<file path="src/rtl/pop_pkg.sv">
// Shared constants for the front-panel button conditioner: button indices,
// the +/- pair table, the per-button state encoding and a counter-width helper.
package pop_pkg;

    localparam int NUM_BTN           = 6;
    localparam int BTN_MODE          = 0;
    localparam int BTN_LOAD_DEFAULTS = 1;
    localparam int BTN_PIE_PLUS      = 2;
    localparam int BTN_ST_PLUS       = 3;
    localparam int BTN_PIE_MINUS     = 4;
    localparam int BTN_ST_MINUS      = 5;

    typedef enum logic [1:0] {
        ST_IDLE = 2'd0,
        ST_HOLD = 2'd1,
        ST_SLOW = 2'd2,
        ST_FAST = 2'd3
    } btn_state_t;

    // Opposing +/- buttons; pressing both at once must not step either value.
    function automatic int pair_partner(input int idx);
        int partner;
        case (idx)
            BTN_PIE_PLUS:  partner = BTN_PIE_MINUS;
            BTN_PIE_MINUS: partner = BTN_PIE_PLUS;
            BTN_ST_PLUS:   partner = BTN_ST_MINUS;
            BTN_ST_MINUS:  partner = BTN_ST_PLUS;
            default:       partner = -1;
        endcase
        return partner;
    endfunction

    function automatic int cnt_width(input int max_val);
        return (max_val < 1) ? 1 : $clog2(max_val + 1);
    endfunction

endpackage

</file>
<file path="src/rtl/button_conditioner_if.sv">
// Button bundle between the raw panel inputs and the conditioned outputs.
interface button_conditioner_if;
    import pop_pkg::*;

    logic [NUM_BTN-1:0] btn_raw_n;
    logic [NUM_BTN-1:0] btn_level;
    logic [NUM_BTN-1:0] btn_pulse;
    logic               tick;

    modport master (output btn_raw_n, input btn_level, btn_pulse, tick);
    modport slave  (input btn_raw_n, output btn_level, btn_pulse, tick);

endinterface

</file>
<file path="src/rtl/button_channel.sv">
// One button: 2-flop synchroniser, tick-sampled debounce and the
// press / hold / slow-repeat / fast-repeat state machine.
module button_channel
    import pop_pkg::*;
#(
    parameter int DEB_TICKS    = 100,
    parameter int REPEAT_DELAY = 5000,
    parameter int REPEAT_SLOW  = 1000,
    parameter int FAST_AFTER   = 20000,
    parameter int REPEAT_FAST  = 200,
    parameter bit REPEAT_EN    = 1'b1
) (
    input  logic clk_2M5,
    input  logic reset_n,
    input  logic raw_n,
    input  logic tick,
    input  logic mute,
    output logic level,
    output logic level_next,
    output logic pulse
);
    localparam int DEB_W  = cnt_width(DEB_TICKS - 1);
    localparam int HOLD_W = cnt_width(FAST_AFTER);
    localparam int PER_W  = cnt_width((REPEAT_SLOW > REPEAT_FAST) ? REPEAT_SLOW : REPEAT_FAST);

    localparam logic [DEB_W-1:0]  DEB_LAST   = DEB_W'(DEB_TICKS - 1);
    localparam logic [HOLD_W-1:0] HOLD_DELAY = HOLD_W'(REPEAT_DELAY);
    localparam logic [HOLD_W-1:0] HOLD_SAT   = HOLD_W'(FAST_AFTER);
    localparam logic [PER_W-1:0]  PER_SLOW   = PER_W'(REPEAT_SLOW);
    localparam logic [PER_W-1:0]  PER_FAST   = PER_W'(REPEAT_FAST);

    logic              sync1_reg, sync2_reg;
    logic              level_reg, pulse_reg;
    logic [DEB_W-1:0]  deb_reg, deb_next;
    logic [HOLD_W-1:0] hold_reg, hold_inc;
    logic [PER_W-1:0]  per_reg, per_inc;
    btn_state_t        state_reg;

    // level_next is exported so the top can judge pair conflicts in the same cycle.
    always_comb begin
        level_next = level_reg;
        deb_next   = deb_reg;
        if (tick) begin
            if (sync2_reg == level_reg) begin
                deb_next = '0;
            end else if (deb_reg == DEB_LAST) begin
                deb_next   = '0;
                level_next = sync2_reg;
            end else begin
                deb_next = deb_reg + DEB_W'(1);
            end
        end
    end

    assign hold_inc = (hold_reg == HOLD_SAT) ? hold_reg : hold_reg + HOLD_W'(1);
    assign per_inc  = per_reg + PER_W'(1);

    always_ff @(posedge clk_2M5) begin
        if (!reset_n) begin
            sync1_reg <= 1'b0;
            sync2_reg <= 1'b0;
            deb_reg   <= '0;
            level_reg <= 1'b0;
            pulse_reg <= 1'b0;
            hold_reg  <= '0;
            per_reg   <= '0;
            state_reg <= ST_IDLE;
        end else begin
            // Inverted on capture so a cleared synchroniser reads as released.
            sync1_reg <= ~raw_n;
            sync2_reg <= sync1_reg;
            deb_reg   <= deb_next;
            level_reg <= level_next;
            pulse_reg <= 1'b0;
            if (level_reg && !level_next) begin
                state_reg <= ST_IDLE;
            end else if (!level_reg && level_next) begin
                state_reg <= ST_HOLD;
                hold_reg  <= '0;
                per_reg   <= '0;
                pulse_reg <= !mute;
            end else if (tick) begin
                case (state_reg)
                    ST_HOLD: begin
                        hold_reg <= hold_inc;
                        if (REPEAT_EN && hold_inc == HOLD_DELAY) begin
                            state_reg <= ST_SLOW;
                            per_reg   <= '0;
                            pulse_reg <= !mute;
                        end
                    end
                    ST_SLOW: begin
                        hold_reg <= hold_inc;
                        if (per_inc == PER_SLOW) begin
                            per_reg   <= '0;
                            pulse_reg <= !mute;
                        end else begin
                            per_reg <= per_inc;
                        end
                        if (hold_inc == HOLD_SAT) begin
                            state_reg <= ST_FAST;
                            per_reg   <= '0;
                        end
                    end
                    ST_FAST: begin
                        hold_reg <= hold_inc;
                        if (per_inc == PER_FAST) begin
                            per_reg   <= '0;
                            pulse_reg <= !mute;
                        end else begin
                            per_reg <= per_inc;
                        end
                    end
                    default: ;
                endcase
            end
        end
    end

    assign level = level_reg;
    assign pulse = pulse_reg;

endmodule

</file>
<file path="src/rtl/button_conditioner.sv">
// Six-button front-panel conditioner: shared sample prescaler, one
// button_channel per button and +/- pair conflict suppression.
module button_conditioner
    import pop_pkg::*;
#(
    parameter int                 PRESCALE     = 256,
    parameter int                 DEB_TICKS    = 100,
    parameter int                 REPEAT_DELAY = 5000,
    parameter int                 REPEAT_SLOW  = 1000,
    parameter int                 FAST_AFTER   = 20000,
    parameter int                 REPEAT_FAST  = 200,
    parameter logic [NUM_BTN-1:0] REPEAT_MASK  = 6'b111100
) (
    input  logic          clk_2M5,
    input  logic          reset_n,
    button_conditioner_if.slave bus
);
    localparam int                PRE_W    = cnt_width(PRESCALE - 1);
    localparam logic [PRE_W-1:0]  PRE_LAST = PRE_W'(PRESCALE - 1);

    logic [PRE_W-1:0]   pre_cnt_reg;
    logic               tick_reg;
    logic [NUM_BTN-1:0] chan_level, chan_level_next, chan_pulse, pair_mute;

    always_ff @(posedge clk_2M5) begin
        if (!reset_n) begin
            pre_cnt_reg <= '0;
            tick_reg    <= 1'b0;
        end else if (pre_cnt_reg == PRE_LAST) begin
            pre_cnt_reg <= '0;
            tick_reg    <= 1'b1;
        end else begin
            pre_cnt_reg <= pre_cnt_reg + PRE_W'(1);
            tick_reg    <= 1'b0;
        end
    end

    for (genvar gi = 0; gi < NUM_BTN; gi++) begin : g_chan
        localparam int PARTNER = pair_partner(gi);

        // Mute judged on next-cycle levels so the registered pulse never leaks.
        if (PARTNER >= 0) begin : g_pair
            assign pair_mute[gi] = chan_level_next[gi] & chan_level_next[PARTNER];
        end else begin : g_solo
            assign pair_mute[gi] = 1'b0;
        end

        button_channel #(
            .DEB_TICKS    (DEB_TICKS),
            .REPEAT_DELAY (REPEAT_DELAY),
            .REPEAT_SLOW  (REPEAT_SLOW),
            .FAST_AFTER   (FAST_AFTER),
            .REPEAT_FAST  (REPEAT_FAST),
            .REPEAT_EN    (REPEAT_MASK[gi])
        ) u_chan (
            .clk_2M5    (clk_2M5),
            .reset_n    (reset_n),
            .raw_n      (bus.btn_raw_n[gi]),
            .tick       (tick_reg),
            .mute       (pair_mute[gi]),
            .level      (chan_level[gi]),
            .level_next (chan_level_next[gi]),
            .pulse      (chan_pulse[gi])
        );
    end

    assign bus.btn_level = chan_level;
    assign bus.btn_pulse = chan_pulse;
    assign bus.tick      = tick_reg;

endmodule

</file>
<file path="src/flat_wrapper.sv">
// flat-port wrapper written by rule: the top's interface ports become plain ports
module button_conditioner_flat import pop_pkg::*;
#(
    parameter int                 PRESCALE     = 256,
    parameter int                 DEB_TICKS    = 100,
    parameter int                 REPEAT_DELAY = 5000,
    parameter int                 REPEAT_SLOW  = 1000,
    parameter int                 FAST_AFTER   = 20000,
    parameter int                 REPEAT_FAST  = 200,
    parameter logic [NUM_BTN-1:0] REPEAT_MASK  = 6'b111100
)
  (clk_2M5, reset_n, bus_btn_raw_n, bus_btn_level, bus_btn_pulse, bus_tick);
  button_conditioner_if bus_i ();
  input  logic clk_2M5;
  input  logic reset_n;
  input wire logic [$bits(bus_i.btn_raw_n)-1:0] bus_btn_raw_n;
  output wire logic [$bits(bus_i.btn_level)-1:0] bus_btn_level;
  output wire logic [$bits(bus_i.btn_pulse)-1:0] bus_btn_pulse;
  output wire logic [$bits(bus_i.tick)-1:0] bus_tick;
  assign bus_i.btn_raw_n = bus_btn_raw_n;
  assign bus_btn_level = bus_i.btn_level;
  assign bus_btn_pulse = bus_i.btn_pulse;
  assign bus_tick = bus_i.tick;
  button_conditioner #(.PRESCALE(PRESCALE), .DEB_TICKS(DEB_TICKS), .REPEAT_DELAY(REPEAT_DELAY), .REPEAT_SLOW(REPEAT_SLOW), .FAST_AFTER(FAST_AFTER), .REPEAT_FAST(REPEAT_FAST), .REPEAT_MASK(REPEAT_MASK)) u_core (.clk_2M5(clk_2M5), .reset_n(reset_n), .bus(bus_i));
endmodule
</file>
<file path="config.mk">
export PLATFORM = asap7
export DESIGN_NAME = button_conditioner_flat
export DESIGN_NICKNAME = d
export VERILOG_FILES = /design/src/rtl/pop_pkg.sv /design/src/rtl/button_conditioner_if.sv /design/src/rtl/button_channel.sv /design/src/rtl/button_conditioner.sv /design/src/flat_wrapper.sv
export SDC_FILE = /design/constraint.sdc
export NUM_CORES = 1
export LEC_CHECK = 0
export ABC_AREA = 1
export BUFFER_PORTS_ARGS = -buffer_cell BUFx3_ASAP7_75t_R
export CORE_MARGIN = 3
export CORE_UTILIZATION = 64
export CORNER = TC
export DETAILED_ROUTE_END_ITERATION = 10
export GPL_ROUTABILITY_DRIVEN = 0
export PLACE_DENSITY = 0.83
export SYNTH_ARGS = -nofsm -noshare
export SYNTH_HDL_FRONTEND = slang
export SYNTH_SLANG_ARGS = --single-unit
</file>
<file path="constraint.sdc">
# times in ps, capacitances in fF
create_clock -name clk_2M5 -period 545 [get_ports clk_2M5]
set_clock_uncertainty 20 [all_clocks]
set_input_delay 27.25 -clock clk_2M5 [delete_from_list [all_inputs] [get_ports clk_2M5]]
set_output_delay 27.25 -clock clk_2M5 [all_outputs]
set_load 0.5 [all_outputs]
</file>
==> results.toml, run 1 <==
[cells_and_area]
n_antenna_cell = 0
largest_reg_flops = 90
multi_input_area_sq_um = 154
layout-drive-gt1-share_pct = 20.9
seq_area_sq_um = 69.1
area_delta_synth_final_pct = 4.78
fillers = 1886
nets = 2120

[routing]
route.detailed.drc = 0
dr.pass1.iters = 4
via_per_inst = 7.15
wire_per_inst_um = 1.76
wl_m3_mm = 2.05
top_layer = "M5"
wl_m4_um = 287
m2_length_mm = 1.57
ant_nets = 0
vias = 16300
drt_wl_total_mm = 3.99
drtIter0Drc = 348

[floorplan]
die-area_sq_um = 647
ioPinCount = 21
core_sq_um = 372
die_width_um = 25.4
start_util_pct = 65.1
row_count = 71
die_h_um = 25.4

[clocking]
root_buffer = "BUFx4"
clock_path_buffers = 3
clk_pin_slew_ps = 16
cts_setup_buffers = 0
clk_latency_ps = 105
tritoncts = "done"
cts_buffers = 30
numClockSinks = 237
cts_htree_levels = 1

[setup_path]
critPathLaunchType = "register"
critPathMaxStageDelay_ps = 94
crit_path_end_kind = "register"
cpMaxStageDelayCell = "INVx1"
cp_top_family = "simple AND/OR/NAND/NOR gates"
worst_r2r_endpoint = "u_core.g_chan[0].u_chan.hold_reg[14]"
critPathRequiredTime_ps = 610
critPathMaxFanout = 20
reg2reg_from = "u_core.g_chan[0].u_chan.deb_reg[0]"
cp.arrival_ps = 532
crit_type = "reg -> reg"
crit_buf_inv = 2
reg2reg_slack_ps = 78
crit_chain = "NOR2x1, AND5x1, NAND2x1, OAI21x1, INVx1, AOI21x1, INVx1, OR3x1, AOI21x1"
r2r_cells = 9

[synthesis]
synth_common_cells = "NAND2x1 (310), INVx1 (286), DFFHQNx1 (237), NOR2x1 (236), AND2x2 (138)"
synthesis.area_sq_um = 242
ys.flop_type = "DFFHQNx1"
synth.most_common_cell = "NAND2x1"
synth.avg_cell_area_sq_um = 0.116
async_flop_share_pct = 0
netlist.area_leader.share_pct = 28.6
netlist-cell-type-count = 36
synthCells = 2082
ys_warn_count = 1
synth.top_cells.by_area = "DFFHQNx1 (29%), NAND2x1 (11%), NOR2x1 (8.5%)"
ys_seq_elements = 237
yosys.area.top_type = "DFFHQNx1"
synth_seq_area_share_pct = 28.6
synthesis.nets = 2090

[grt]
grtUsageTotal_pct = 7.35
grt_start_max_net_pins = 54
grt_overflow = 0
grt_pass1_wl_mm = 6.79
first_global_vias = 15500

[min_path]
hold_path_class = "in -> reg"
holdPathEnd = "u_core.g_chan[0].u_chan.sync1_reg"
min_from = "bus_btn_raw_n[0]"
min_path_cells = 8

[power_and_ir_drop]
p_leak_nw = 238
ir_worst_vdd_mv = 1.96
power.net_switching_uw = 208
swShare_pct = 21.2
power_frac_comb_pct = 2.5
p_per_area_nw_per_um2 = 3880
p_total_uw = 983
intPower_uw = 774
pwr-share-seq_pct = 52.8
clockPowerShare_pct = 44.7

[sta]
worstMarginPinSlew_ps = 183
fmax_mhz = 2140
timing.final.crit_share_pct = 85.6
setup-violations-final = 0
finalHoldViolations = 0
finalCriticalPeriod_ps = 467
slew_headroom_pct = 42.8
final.setup.tns_ps = 0
drv_slew = 0
rsz0062_at_grt = "false"

[placement]
port_buffers = 20
dp_hpwl_mm = 2.88

[status]
status = "completed"

[flow_run]
max_cap_violations = 0
[worst max-delay path by stage]
| stage | start | to | depth (start not counted) |
|---|---|---|---|
| after global routing | u_core.g_chan[2].u_chan.deb_reg[0] | u_core.g_chan[2].u_chan.per_reg[0] | 10 |
| after floorplan | u_core.g_chan[3].u_chan.hold_reg[0] | u_core.g_chan[3].u_chan.per_reg[0] | 11 |
| after CTS | u_core.g_chan[2].u_chan.deb_reg[0] | u_core.g_chan[2].u_chan.per_reg[0] | 10 |
| after detailed placement | u_core.g_chan[2].u_chan.deb_reg[0] | u_core.g_chan[2].u_chan.per_reg[0] | 10 |
| final | u_core.g_chan[0].u_chan.deb_reg[0] | u_core.g_chan[0].u_chan.hold_reg[14] | 9 |
| after global placement | u_core.bus.tick | u_core.g_chan[5].u_chan.hold_reg[5] | 10 |
[worst min-delay path: stages]
cell	delay, ps
BUFx2	13
BUFx2	15
BUFx2	16
BUFx3	15
BUFx2	15
BUFx2	16
NOR2x1	9
BUFx2	18
[cell type report]
type	instances	area share, %
Sequential cell	237	27.3
Tap cell	142	1.63
Timing Repair Buffer	74	2.34
Inverter	294	5.15
Clock buffer	48	2.85
Multi-Input combinational cell	1475	60.7
Clock inverter	4	0.115
[power by group through the flow]
stage	Clock, mW	Sequential [mW]	Combinational (mW)
after global routing	0.462	0.518	0.0257
final	0.439	0.519	0.0244
after floorplan	0	0.536	0.0168
after global placement	0	0.536	0.0192
after CTS	0.443	0.519	0.0243
after detailed placement	0	0.536	0.0194
[cells in the final DEF (no fill, tap or decap)]
cell type	synthesis	final
AND4x1	17	17
XOR2x1	1	1
AOI21x1	136	136
OR5x1	3	3
OA211x2	12	12
AND3x1	109	109
NOR2x2	17	17
AOI211x1	19	19
NAND2x1	310	310
BUFx3	6	32
OAI22x1	1	1
AO221x1	1	1
NOR2x1	236	236
BUFx6f	3	1
BUFx10	0	4
OR3x1	35	35
AND5x1	5	5
OAI21x1	89	89
OR2x2	10	10
NOR3x1	42	42
BUFx8	0	28
BUFx4f	1	6
INVx2	6	6
NAND3x1	43	43
AND2x2	138	138
BUFx2	65	48
XOR2x2	84	84
OR4x1	21	21
INVx1	286	285
BUFx4	0	3
NAND2x2	9	9
INVx4	1	2
AO21x1	81	81
INVx3	1	5
OA21x2	35	35
AO32x1	15	15
XNOR2x2	6	6
DFFHQNx1	237	237
[cells by family after synthesis]
group / synth area share [%]
flip-flops: 28.6
XOR/XNOR: 6.04
AO/OA/AOI/OAI: 18.0
AND/OR/NAND/NOR: 39.5
buffers and inverters: 7.89
[per-stage QoR]
step                      worst slack [ps]  instance area (sq um)  utilization [%]  std cells  hold slack, ps
after floorplan                        153                    242                -       2082            4.66
after global placement                93.0                    243             65.4       2181            20.1
after detailed placement              83.0                    243             65.4       2181            20.3
after CTS                             81.4                    254             68.2       2274            2.00
after global routing                  63.8                    254             68.2       2274            3.41
final                                 78.4                    254             68.2       2274            9.16
[repair_timing]
action,CTS,global route
hold buffers,41,0
gates resized for setup,0,0
hold endpoints to repair,45,0
[layer usage]
layer  global-route usage (%)  vias to the layer above
M7                          0                        -
M6                          0                        0
M5                       1.25                        0
M4                       1.03                       77
M3                       16.0                      668
M2                       16.9                     8774
M1                          -                     6735
Power figures use the tool's default switching activity.
==> run 2: changes to the inputs <==
Settings changed: BUFFER_PORTS_ARGS -buffer_cell BUFx3_ASAP7_75t_R to -buffer_cell BUFx2_ASAP7_75t_R.
==> run 2 against run 1 <==
Effect of this change: power is 1.4% higher; worst hold slack got worse by 2.4 ps; clock power is 3% higher; largest power group unchanged; routed wire length fell by 0.23%; global-route usage down 0.059 points; critical path depth did not move; clock-buffer cell count is 3 higher; utilization barely moved.
==> results.toml, run 2 (synthesis results as in run 1) <==
[min_path]
min_path_cells = 8
hold_path_class = "in -> reg"
min_from = "bus_btn_raw_n[1]"
holdPathEnd = "u_core.g_chan[1].u_chan.sync1_reg"

[grt]
grt_pass1_wl_mm = 6.69
grtUsageTotal_pct = 7.30
first_global_vias = 15200
grt_overflow = 0
grt_start_max_net_pins = 58

[setup_path]
reg2reg_from = "u_core.bus.tick"
cp.arrival_ps = 561
r2r_cells = 9
worst_r2r_endpoint = "u_core.g_chan[1].u_chan.hold_reg[14]"
critPathRequiredTime_ps = 611
critPathMaxFanout = 36
reg2reg_slack_ps = 50
crit_path_end_kind = "register"
crit_type = "reg -> reg"
critPathLaunchType = "register"

[placement]
dp_slack_ps = 61.4
dp.cells = 2181
port_buffers = 20
dp_hpwl_mm = 2.86

[routing]
wire_per_inst_um = 1.75
ant_nets = 0
vias = 16100
route.detailed.drc = 0
via_per_inst = 7.09
drt_wl_total_mm = 3.98
dr.pass1.iters = 4
drtIter0Drc = 289

[clocking]
cts_htree_levels = 1
clk_pin_slew_ps = 16
cts_buffers = 30
root_buffer = "BUFx4"
tritoncts = "done"
clock_path_buffers = 3
clk_latency_ps = 105
numClockSinks = 237
cts-resized-gates = 0

[cells_and_area]
n_antenna_cell = 0
layout-drive-gt1-share_pct = 20.9
area_delta_synth_final_pct = 4.74
layout_commonest_cell = "NAND2x1"
final_cell_mix = "NAND2x1 (310), INVx1 (285), DFFHQNx1 (237), NOR2x1 (236), AND2x2 (138)"
largest_reg_flops = 90
stdcell_count = 2274
nets = 2119

[sta]
worstMarginPinSlew_ps = 210
final.setup.tns_ps = 0
finalHoldViolations = 0
drv_slew = 0
finalCriticalPeriod_ps = 495
whs_ps = 6.80
rsz0062_at_grt = "false"
timing.final.crit_share_pct = 90.9
setup-violations-final = 0
fmax_mhz = 2020
fin_ws_ps = 49.7
slew_headroom_pct = 34.4

[power_and_ir_drop]
p_per_area_nw_per_um2 = 3930
swShare_pct = 20.9
pwr-share-seq_pct = 52.1
p_leak_nw = 237
power.net_switching_uw = 208
ir_worst_vdd_mv = 2.19
power_frac_comb_pct = 2.4
clockPowerShare_pct = 45.5
intPower_uw = 789

[floorplan]
core_sq_um = 372
row_count = 71
die_width_um = 25.4
die_h_um = 25.4
die-area_sq_um = 647
start_util_pct = 65.1
ioPinCount = 21

[flow_run]
max_cap_violations = 0

[status]
status = "completed"
==> run 2: what timing repair did <==
| action | CTS | global route |
|---|---|---|
| hold endpoints to repair | 30 | 0 |
| setup buffers | 0 | 0 |
| hold buffers | 40 | 0 |
==> run 2: layout make-up <==
cell class	instances	area (sq um)
multi-input cells	1475	154
fillers	1950	118
flip-flops and latches	237	69.1
inverters	294	13.1
clock buffers	51	7.71
repair buffers	73	5.51
well taps	142	4.14
clock inverters	2	0.146
==> run 2: per-layer routing <==
| metal | global-route usage [%] | routed length [um] | vias up |
|---|---|---|---|
| M7 | 0 | 0 | - |
| M6 | 0 | 0 | 0 |
| M5 | 1.12 | 63 | 0 |
| M4 | 1.12 | 313 | 65 |
| M3 | 15.7 | 2020 | 658 |
| M2 | 16.9 | 1590 | 8667 |
| M1 | - | - | 6733 |
==> run 2: how the worst max path moves through the flow <==
stage                                              startpoint                                   end  slack, ps  cells past startpoint
after floorplan           u_core.g_chan[3].u_chan.hold_reg[0]    u_core.g_chan[3].u_chan.per_reg[0]        153                     11
after global placement                        u_core.bus.tick  u_core.g_chan[1].u_chan.hold_reg[14]         69                      9
after detailed placement                      u_core.bus.tick  u_core.g_chan[1].u_chan.hold_reg[14]         61                      9
after CTS                                     u_core.bus.tick  u_core.g_chan[1].u_chan.hold_reg[14]         56                      9
after global routing                          u_core.bus.tick  u_core.g_chan[1].u_chan.hold_reg[14]         32                      9
final                                         u_core.bus.tick  u_core.g_chan[1].u_chan.hold_reg[14]         50                      9
==> run 2: critical path, stage by stage, from the launching register on <==
cell and delay [ps]:
DFFHQNx1 63, INVx4 43, AND3x1 57, NAND2x1 14, BUFx3 32, AND2x2 29, AOI21x1 69, INVx1 77
OR3x1 48, AOI21x1 13
==> run 2: metrics by stage <==
stage / cell area [sq um] / power [mW] / utilization, %
2_1_floorplan: 242 / 0.553 / -
3_3_place_gp: 243 / 0.555 / 65.3
3_5_place_dp: 243 / 0.555 / 65.3
4_1_cts: 254 / 1.00 / 68.2
5_1_grt: 254 / 1.02 / 68.2
6_report: 254 / 0.997 / 68.2
==> run 2: power groups by stage <==
| stage | sequential, mW | combinational, mW | clock, mW |
|---|---|---|---|
| after global placement | 0.536 | 0.0192 | 0 |
| after floorplan | 0.536 | 0.0168 | 0 |
| after global routing | 0.518 | 0.0256 | 0.474 |
| after detailed placement | 0.536 | 0.0194 | 0 |
| after CTS | 0.519 | 0.0242 | 0.458 |
| final | 0.519 | 0.0242 | 0.453 |
==> run 3: changes to the inputs <==
Settings changed: MAX_ROUTING_LAYER set to M5.
==> run 3 against run 2 <==
Effect of this change: critical endpoint unchanged; first-iteration DRC count is 19% higher; utilization is 0.15 points higher; routed wire length is 0.50% lower; global-route usage is 2.2 points higher; cell count is 0.22% higher; sequential cell count stayed put; critical path depth is 1 higher.
==> results.toml, run 3 (synthesis results as in run 1) <==
[status]
status = "completed"

[floorplan]
die_h_um = 25.4
ioPinCount = 21
row_count = 71
start_util_pct = 65.1
core_sq_um = 372
die_width_um = 25.4
die-area_sq_um = 647

[clocking]
clk_latency_ps = 106
tritoncts = "done"
cts_buffers = 30
clock_path_buffers = 3
cts_htree_levels = 1
numClockSinks = 237
root_buffer = "BUFx4"
clk_pin_slew_ps = 15
cts-resized-gates = 0

[min_path]
holdPathEnd = "u_core.g_chan[1].u_chan.sync1_reg"
min_from = "bus_btn_raw_n[1]"
min_path_cells = 8
hold_path_class = "in -> reg"

[cells_and_area]
nets = 2121
largest_reg_flops = 90
layout_commonest_cell = "NAND2x1"
final_cell_mix = "NAND2x1 (310), INVx1 (285), DFFHQNx1 (237), NOR2x1 (236), AND2x2 (138)"
area_delta_synth_final_pct = 4.97
layout-drive-gt1-share_pct = 21.1
n_antenna_cell = 0

[setup_path]
r2r_cells = 10
crit_path_end_kind = "register"
crit_buf_inv = 2
critPathMaxFanout = 17
cpMaxStageDelayCell = "INVx1"
reg2reg_slack_ps = 49
reg2reg_from = "u_core.g_chan[1].u_chan.deb_reg[0]"
critPathRequiredTime_ps = 612
critPathLaunchType = "register"
cp_top_family = "simple AND/OR/NAND/NOR gates"
crit_type = "reg -> reg"
cp.arrival_ps = 562
worst_r2r_endpoint = "u_core.g_chan[1].u_chan.hold_reg[14]"
critPathMaxStageDelay_ps = 80
crit_chain = "NOR2x1, AND3x1, AND3x1, NAND2x1, BUFx3, AND2x2, AOI21x1, INVx1, OR3x1, AOI21x1"

[power_and_ir_drop]
p_leak_nw = 237
p_per_area_nw_per_um2 = 3970
p_total_mw = 1.01
ir_worst_vdd_mv = 2.32

[routing]
drt_wl_total_mm = 3.96
vias = 16000
route.detailed.drc = 0
dr.pass1.iters = 4
via_per_inst = 7.02
ant_nets = 0
drtIter0Drc = 345
wire_per_inst_um = 1.74

[sta]
finalHoldViolations = 0
drv_slew = 0
timing.final.crit_share_pct = 90.9
slew_headroom_pct = 28.0
fmax_mhz = 2020
setup-violations-final = 0
worstMarginPinSlew_ps = 230
final.setup.tns_ps = 0
fin_ws_ps = 49.4
rsz0062_at_grt = "false"
finalCriticalPeriod_ps = 496

[grt]
grt_overflow = 0
grtUsageTotal_pct = 9.46
first_global_vias = 15500
grt_pass1_wl_mm = 6.73
grt_start_max_net_pins = 81

[placement]
dp_slack_ps = 61.6
dp_hpwl_mm = 2.86
port_buffers = 20

[flow_run]
max_cap_violations = 0
[run 3: timing repair]
item / 4_1_cts / 5_1_grt
hold buffers: 41 / 0
hold endpoints to repair: 29 / 0
setup buffers: 0 / 0
[run 3: power breakdown]
| group | switching, mW | internal, mW | total (mW) |
|---|---|---|---|
| clock network | 0.193 | 0.272 | 0.466 |
| logic | 0.0156 | 0.00815 | 0.0240 |
| registers | 0.00128 | 0.518 | 0.519 |
[run 3: worst max path at each step]
| stage | from | end | slack [ps] | cells past startpoint |
|---|---|---|---|---|
| after floorplan | u_core.g_chan[3].u_chan.hold_reg[0] | u_core.g_chan[3].u_chan.per_reg[0] | 153 | 11 |
| after global placement | u_core.g_chan[1].u_chan.deb_reg[0] | u_core.g_chan[1].u_chan.hold_reg[14] | 74 | 10 |
| after detailed placement | u_core.g_chan[1].u_chan.deb_reg[0] | u_core.g_chan[1].u_chan.hold_reg[14] | 62 | 10 |
| after CTS | u_core.g_chan[1].u_chan.deb_reg[0] | u_core.g_chan[1].u_chan.hold_reg[14] | 58 | 10 |
| after global routing | u_core.g_chan[1].u_chan.deb_reg[0] | u_core.g_chan[1].u_chan.hold_reg[14] | 38 | 10 |
| final | u_core.g_chan[1].u_chan.deb_reg[0] | u_core.g_chan[1].u_chan.hold_reg[14] | 49 | 10 |
[run 3: worst register-to-register path: stages, from the launching register on]
cell and delay [ps]:
DFFHQNx1 63, NOR2x1 25, AND3x1 29, AND3x1 44, NAND2x1 16, BUFx3 33
AND2x2 30, AOI21x1 73, INVx1 83, OR3x1 50, AOI21x1 13
[run 3: layout make-up]
class | count | area [sq um]
Multi-Input combinational cell | 1475 | 154
Tap cell | 142 | 4.14
Fill cell | 1914 | 118
Sequential cell | 237 | 69.1
Clock buffer | 52 | 7.93
Timing Repair Buffer | 75 | 5.67
Inverter | 294 | 13.1
Clock inverter | 4 | 0.321
[run 3: per-layer routing]
layer | share of wire [%] | GRT usage (%) | vias up | wire, um
M4 | 6.7 | 1.19 | 61 | 264
M7 | 0 | - | - | 0
M5 | 1.9 | 1.15 | 0 | 75
M6 | 0 | - | 0 | 0
M3 | 51 | 15.8 | 524 | 2030
M2 | 40 | 16.7 | 8674 | 1600
M1 | - | - | 6740 | -
[run 3: stage by stage]
step / utilization [%] / area, sq um / hold WS [ps] / std cells
after global placement: 65.3 / 243 / 21.3 / 2182
final: 68.4 / 254 / 9.22 / 2279
after global routing: 68.4 / 254 / 2.51 / 2279
after detailed placement: 65.3 / 243 / 21.6 / 2182
after floorplan: - / 242 / 4.66 / 2082
after CTS: 68.4 / 254 / 2.49 / 2279
